## config.mk

```make
export PLATFORM = asap7
export DESIGN_NAME = cdb_arbiter
export DESIGN_NICKNAME = d
export VERILOG_FILES = /design/src/rtl/cdb_arbiter.sv
export SDC_FILE = /design/constraint.sdc
export NUM_CORES = 1
export LEC_CHECK = 0
export BUFFER_PORTS_ARGS = -buffer_cell BUFx4_ASAP7_75t_R
export CAP_MARGIN = 40
export CORE_UTILIZATION = 40
export CORNER = BC
export CTS_CLUSTER_DIAMETER = 40
export DETAILED_ROUTE_END_ITERATION = 8
export PLACE_DENSITY = 0.76
export SETUP_SLACK_MARGIN = 5.0
export SYNTH_ARGS = -nofsm -noshare
export SYNTH_HDL_FRONTEND = slang
export SYNTH_SLANG_ARGS = --single-unit
```

## constraint.sdc

```tcl
# times in ps, capacitances in fF
create_clock -name clk -period 280 [get_ports clk]
set_clock_uncertainty 20 [all_clocks]
set_input_delay 0 -clock clk [delete_from_list [all_inputs] [get_ports clk]]
set_output_delay 0 -clock clk [all_outputs]
set_load 5 [all_outputs]
```

## src/rtl/cdb_arbiter.sv

```systemverilog
// Common data bus arbiter: round-robin selection among four execute-unit result
// sources (ALU0, ALU1, LSU, BRU), with the winning result captured into a single
// registered CDB stage that has a valid/ready handshake.
module cdb_arbiter #(
    parameter int unsigned DATA_W = 32,
    parameter int unsigned TAG_W  = 6
) (
    input  logic                clk,
    input  logic                rst_n,
    input  logic                flush,
    input  logic [3:0]          req_valid,
    input  logic [4*DATA_W-1:0] req_data,
    input  logic [4*TAG_W-1:0]  req_tag,
    output logic [3:0]          req_ready,
    output logic                cdb_valid,
    output logic [DATA_W-1:0]   cdb_data,
    output logic [TAG_W-1:0]    cdb_tag,
    output logic [1:0]          cdb_sel,
    input  logic                cdb_ready
);

    logic [1:0]        rr_ptr_q, rr_ptr_d;
    logic              valid_q, valid_d;
    logic [DATA_W-1:0] data_q, data_d;
    logic [TAG_W-1:0]  tag_q, tag_d;
    logic [1:0]        sel_q, sel_d;

    logic              can_load;
    logic              gnt_found;
    logic [1:0]        gnt_idx;
    logic [1:0]        cand;
    logic              gnt_en;
    logic [DATA_W-1:0] win_data;
    logic [TAG_W-1:0]  win_tag;

    // The output stage may take a new beat when empty or being drained this cycle.
    assign can_load = !valid_q || cdb_ready;

    // Round-robin search starting at rr_ptr; first valid requester wins.
    always_comb begin
        gnt_found = 1'b0;
        gnt_idx   = rr_ptr_q;
        cand      = rr_ptr_q;
        for (int k = 0; k < 4; k++) begin
            cand = rr_ptr_q + 2'(k);
            if (!gnt_found && req_valid[cand]) begin
                gnt_found = 1'b1;
                gnt_idx   = cand;
            end
        end
    end

    // Grant is suppressed during reset, flush and backpressure.
    assign gnt_en    = rst_n && can_load && !flush && gnt_found;
    assign req_ready = gnt_en ? (4'b0001 << gnt_idx) : 4'b0000;

    // Result mux driven by the grant index.
    assign win_data = req_data[gnt_idx*DATA_W +: DATA_W];
    assign win_tag  = req_tag[gnt_idx*TAG_W +: TAG_W];

    // Next-state for the output stage and round-robin pointer; flush dominates.
    always_comb begin
        rr_ptr_d = rr_ptr_q;
        valid_d  = valid_q;
        data_d   = data_q;
        tag_d    = tag_q;
        sel_d    = sel_q;
        if (flush) begin
            valid_d = 1'b0;
        end else if (can_load) begin
            if (gnt_en) begin
                valid_d  = 1'b1;
                data_d   = win_data;
                tag_d    = win_tag;
                sel_d    = gnt_idx;
                rr_ptr_d = gnt_idx + 2'd1;
            end else begin
                // Payload is kept so the bus does not toggle on idle cycles.
                valid_d = 1'b0;
            end
        end
    end

    // Output stage and pointer registers; reset discards any in-flight beat.
    always_ff @(posedge clk or negedge rst_n) begin
        if (!rst_n) begin
            rr_ptr_q <= 2'd0;
            valid_q  <= 1'b0;
            data_q   <= '0;
            tag_q    <= '0;
            sel_q    <= 2'd0;
        end else begin
            rr_ptr_q <= rr_ptr_d;
            valid_q  <= valid_d;
            data_q   <= data_d;
            tag_q    <= tag_d;
            sel_q    <= sel_d;
        end
    end

    assign cdb_valid = valid_q;
    assign cdb_data  = data_q;
    assign cdb_tag   = tag_q;
    assign cdb_sel   = sel_q;

    // Grant is one-hot or zero, and only ever to a requester that is asking.
    a_gnt_onehot: assert property (@(posedge clk) disable iff (!rst_n) $onehot0(req_ready));
    a_gnt_valid:  assert property (@(posedge clk) disable iff (!rst_n)
                                   (req_ready & ~req_valid) == 4'b0000);

endmodule
```

Word-level counts from Yosys, hierarchy flattened
Index checks and enable logic that the tools add are counted.
{"block": "classes", "addsub": 4, "mul": 1, "order_cmp": 4, "n_shift": 3, "mux": 19, "bitwise_logic": 1, "reduce_logical": 14}
{"cell": "128-bit by 8-bit indexed part select with 32-bit output", "count": 1}
{"cell": "24-bit by 6-bit indexed part select with 6-bit output", "count": 1}
{"cell": "2-bit by 3-bit less-than comparator with 1-bit output (second input constant)", "count": 4}
{"cell": "1-bit 2-to-1 mux", "count": 11}
{"cell": "1-bit binary-select mux with 2-bit select", "count": 4}
{"cell": "1-bit logical AND", "count": 6}
{"cell": "2-bit 2-to-1 mux", "count": 3}
{"cell": "1-bit zero test", "count": 5}
{"cell": "2-bit by 1-bit adder with 2-bit output (second input constant)", "count": 2}
{"cell": "2-bit adder (second input constant)", "count": 2}
{"cell": "2-bit by 2-bit multiplier with 4-bit output (second input constant)", "count": 1}
{"cell": "4-bit 2-to-1 mux", "count": 1}
{"cell": "1-bit by 2-bit left shift with 4-bit output (first input constant)", "count": 1}
{"cell": "3-bit AND reduction", "count": 1}
{"cell": "2-bit nonzero test", "count": 1}
{"cell": "1-bit logical OR", "count": 1}
{"cell": "1-bit NOT", "count": 1}
{"block": "word_totals", "register_bits": 43, "output_inout_bits": 45}

Depth between registers and ports, before layout
{"block": "logic_depth", "ltp_word": 16, "mapped_depth": 8}

Worst setup path before layout
OpenSTA, ideal clock, no wires.
{"block": "synth_timing", "kind": "flip-flop to flip-flop", "start": "reg rr_ptr_q[0]", "end": "reg data_q[10] (netlist: cdb_data[10])", "setup_ps": 14.8, "t_arrival_ps": 199.4, "path_slack_ps": 45.8, "path_stages_with_launch": 8, "path_buffers": 2, "synth_period_minus_slack_ps": 234.2, "cell_sequence": "DFFASRHQNx1 -> OR3x1 -> AOI22x1 -> BUFx3 -> BUFx2 -> AND3x1 -> AO21x1 -> AO222x2"}
{"block": "synth_via", "elab_chain_len": 14, "elab_cells_between_ends": 27}
{"item": "from (decl)", "line": "22", "source": "logic [1:0] rr_ptr_q, rr_ptr_d;"}
{"item": "from (signal assigned)", "line": "93", "source": "rr_ptr_q <= rr_ptr_d;"}
{"item": "parallel branches: the longest is 14 deep, another holds 2-bit by 1-bit adder with 2-bit output"}
{"item": "to (signal assigned)", "line": "95", "source": "data_q <= data_d;"}
{"item": "to (decl)", "line": "24", "source": "logic [DATA_W-1:0] data_q, data_d;"}
Several ways; the timed one is not identified. The select of a mux whose other input is x is not followed.
A chain may end at the register's enable or synchronous reset.

Worst setup path in the final report
{"block": "layout_timing", "start": "reg rr_ptr_q[0]", "end": "reg data_q[3] (netlist: cdb_data[3])"}
Same word-level chain as after synthesis.

==> results by stage <==
Detailed routing:
- The final routed wirelength across all metal layers is 1.85 mm.
- The detail route stage leaves a number of antenna-violating nets equal to 0.
- The first-pass iteration count of the detailed router is 4.
- For this run, design rule violations remaining after detail routing come to 0.
- After detailed routing, the number of vias per cell comes to 6.48.
- For this block, the via count after detailed routing is 6058.
- The number of DRC violations after detailed-routing iteration 0 is 165.
- The routed wirelength normalized by instance count is 1.97 um.

Placed design:
- Summing all placed instances gives a cell area of 67.7 um^2.
- The final estimated routing congestion in global placement is 0.542.
- Counting tap cells, the placed design contains a total of 644 instances.
- Buffers placed on the I/O ports in this run total 204.
- The final HPWL from detailed placement is 1.08 mm.

Synthesis:
- The count of mapped cells out of synthesis is 345.
- The count of distinct cell types in the synthesized netlist is 21.
- For this run, the leading register cell type out of synthesis is DFFASRHQNx1.
- The register bit total from synthesis is 43.
- The post-synthesis async set-or-reset flop share is 1.00.
- The netlist area before placement is 44.0 um^2.
- The average cell area after synthesis is 0.128 um^2.
- The sequential share of the synthesized area is 0.371.
- For this run, the number of Yosys warnings is 1.

Timing:
- Setup violations remaining at the end of the flow were counted as 9.
- The slack of the critical path is -6.71 ps.
- The highest achievable clock rate is 3490 MHz.
- The post-layout minimum cycle time is 287 ps.
- In the finished design, the share of the clock period the worst path needs comes to 1.02.
- Measured against its own limit, the worst slew margin works out to 0.571.
- The hold violation count in the final report is 0.
- At the pin with the least slew margin, the transition time is 137 ps.
- The number of max-slew violations in the final report is 0.

Worst setup path:
- The start point of the critical path is rr_ptr_q[0].
- In this design, the stage delay of the slowest critical-path cell is 48 ps.
- The worst register-to-register path ends at cdb_data[3].
- The setup check on the worst reg-to-reg path leaves a slack of -7 ps.
- The worst setup path is launched from a flop.
- The type of element capturing the critical path is a flop.
- The data required time of the critical path is 289 ps.
- The path depth of the worst reg2reg path is 9.
- Of all nets on the critical path, the largest fanout is 79.
- The library cell contributing the largest single delay on the critical path is DFFASRHQNx1.
- STA puts the critical path data arrival time at 296 ps.
- The signal on the critical path passes through BUFx3, OR3x1, AOI22x1, BUFx10, AND3x1, AO21x1, BUFx2, AO222x2, BUFx2.
- The category of the critical setup timing path is reg2reg.
- The worst register-to-register path begins at rr_ptr_q[0].
- The most numerous cell on the critical path is BUFx2.

Pwr:
- The worst voltage drop across the vdd grid is 11300 uV.
- In this run the power density over the cells is 22900 mW/mm^2.
- The static leakage is 50.0 nW.

Final layout:
- In the final design database the tool counted 1018 nets.
- Of the cells placed in the final design, the portion with a size suffix greater than 1 is 0.644.
- Once layout is complete, the cells apart from fillers number 935.
- The finished cells cover 89.3 um^2.
- The number of antenna cells inserted is 0.
- The area growth from synthesis to layout is 103%.
- The utilization after layout is 0.835.

Flow run:
- Max-cap violations in this run came to 0.

Die:
- The area of the placeable core is 107 um^2.
- The number of primary I/O pins is 205.
- The area of the die is 156 um^2.
- The floorplan row count is 38.
- The floorplan die width is 12.5 um.
- Measured along the y axis, the die boundary spans 12.5 um.
- For this configuration, the core starts out at a cell density of 0.411.

Clocking:
- After clock tree synthesis, the clock-pin slew on the worst setup and hold paths is 29 ps.
- The number of clock buffers added by TritonCTS is 5.
- The total number of H-tree levels is 2.
- The clock passes through at most 2 buffers.
- The later-pin clock latency in the skew report is 41 ps.
- CTS placed an instance of BUFx2 at the clock tree root.
- The CTS tree is built.
- The number of clock sinks is 43.

GRT:
- Entering global routing, the biggest net connects 80 pins.
- For this run the aggregate overflow at the end of global routing stands at 0.
- The number of global-route vias before repair came to 5218.
- The global-route wire length before repair is 2.45 mm.
- The global-route usage over all layers is 0.123.

Hold path:
- The worst hold path begins at req_data[39].
- Counting instances, the worst hold path has a depth of 6.
- The min-delay analysis places its worst path in the category in2reg.
- The path with the worst hold slack has its endpoint at cdb_data[7].

Run status:
- The checks that failed: setup timing.
- The run finished, with violations left.
repair_timing:
item / in CTS / in global routing
endpoints found under the setup margin: 0 / 31
resized for setup: 0 / 3
setup buffers: 0 / 4
hold buffers: 134 / 145
hold endpoints to repair: 84 / 40
area by class of cell:
type | count | area (um^2)
clock buffers | 8 | 0.787
fillers | 437 | 17.7
inverters | 46 | 2.01
multi-input cells | 219 | 23.0
flip-flops and latches | 43 | 16.3
well taps | 76 | 2.22
tie cells | 43 | 1.88
repair buffers | 500 | 43.1
state kept, by name (all words and copies together) (netlist names):
signal / count
rr_ptr_q: 2
cdb_valid: 1
cdb_data: 32
cdb_sel: 2
cdb_tag: 6
cell usage after synthesis, types with 3 or more instances:
cell         count  area share
AND2x2           4      0.0080
BUFx3            5      0.0099
AO21x1          78        0.16
AO222x2         38        0.15
INVx1           46       0.046
BUFx2           31       0.051
AND3x1          80        0.16
DFFASRHQNx1     43        0.37
OR3x1            3      0.0060
AOI21x1          3      0.0080
stage by stage:
| stage | TNS [ps] | setup slack [ps] | total power [mW] | hold slack (ps) |
|---|---|---|---|---|
| final | -26.9 | -6.71 | 2.04 | 2.60 |
| after global routing | -30.0 | -5.16 | 2.10 | 0.575 |
| after CTS | 0 | 8.93 | 1.86 | -28.9 |
| after detailed placement | 0 | 41.4 | 1.56 | -7.01 |
| after global placement | 0 | 47.4 | 1.55 | -7.51 |
| after floorplan | 0 | 45.8 | 1.22 | -36.9 |
layout by cell type (no fill, tap or decap):
cell type,synthesis,final
BUFx2,31,285
BUFx4,0,205
AND3x1,80,80
AO21x1,78,78
INVx1,46,46
DFFASRHQNx1,43,43
TIEHIx1,1,43
AO222x2,38,38
BUFx3,5,10
BUFx6f,0,5
AND2x2,4,4
OR3x1,3,3
AOI21x1,3,3
AO22x1,2,2
NAND2x2,1,2
NOR2x1,2,2
BUFx8,0,2
AOI22x1,1,1
AO32x1,1,1
OR2x2,1,1
OR4x1,1,1
NAND2x1,2,1
AOI211x1,1,1
OAI21x1,1,1
BUFx10,0,1
worst max-delay path: cells and delay by family, from the launching register on:
| family | cells | cell delay (ps) |
|---|---|---|
| buffers and inverters | 4 | 76 |
| AO/OA/AOI/OAI | 3 | 48 |
| flip-flops | 1 | 48 |
| AND/OR/NAND/NOR | 2 | 48 |
how the worst max path moves through the flow:
stage	endpoint	slack, ps	cells past startpoint
after global routing	cdb_data[3]	-5	9
after CTS	req_ready[0]	9	6
final	cdb_data[3]	-7	9
after detailed placement	cdb_data[25]	41	6
after global placement	cdb_data[22]	47	6
after floorplan	cdb_data[10]	46	7
cells by family after synthesis:
group,Yosys count,synth area share
buffers and inverters,82,0.107
other,1,0.000994
AOI/OAI and AO/OA,125,0.333
DFF,43,0.371
and+or+nand+nor,94,0.189
report_power, final:
part	internal, mW	switching [mW]
logic	0.826	0.661
registers	0.382	0.0383
clock network	0.0608	0.0764
total	1.27	0.776
routing by layer:
layer / vias to the layer above / share of wire / wire length [um] / GRT usage
M1: 2264 / - / - / -
M2: 3059 / 0.27 / 492 / 0.242
M3: 588 / 0.51 / 935 / 0.249
M4: 147 / 0.14 / 261 / 0.0552
M5: 0 / 0.085 / 157 / 0.0568
M6: 0 / 0 / 0 / 0
M7: - / 0 / 0 / 0
Note: power is estimated with default switching activity, not from simulation.
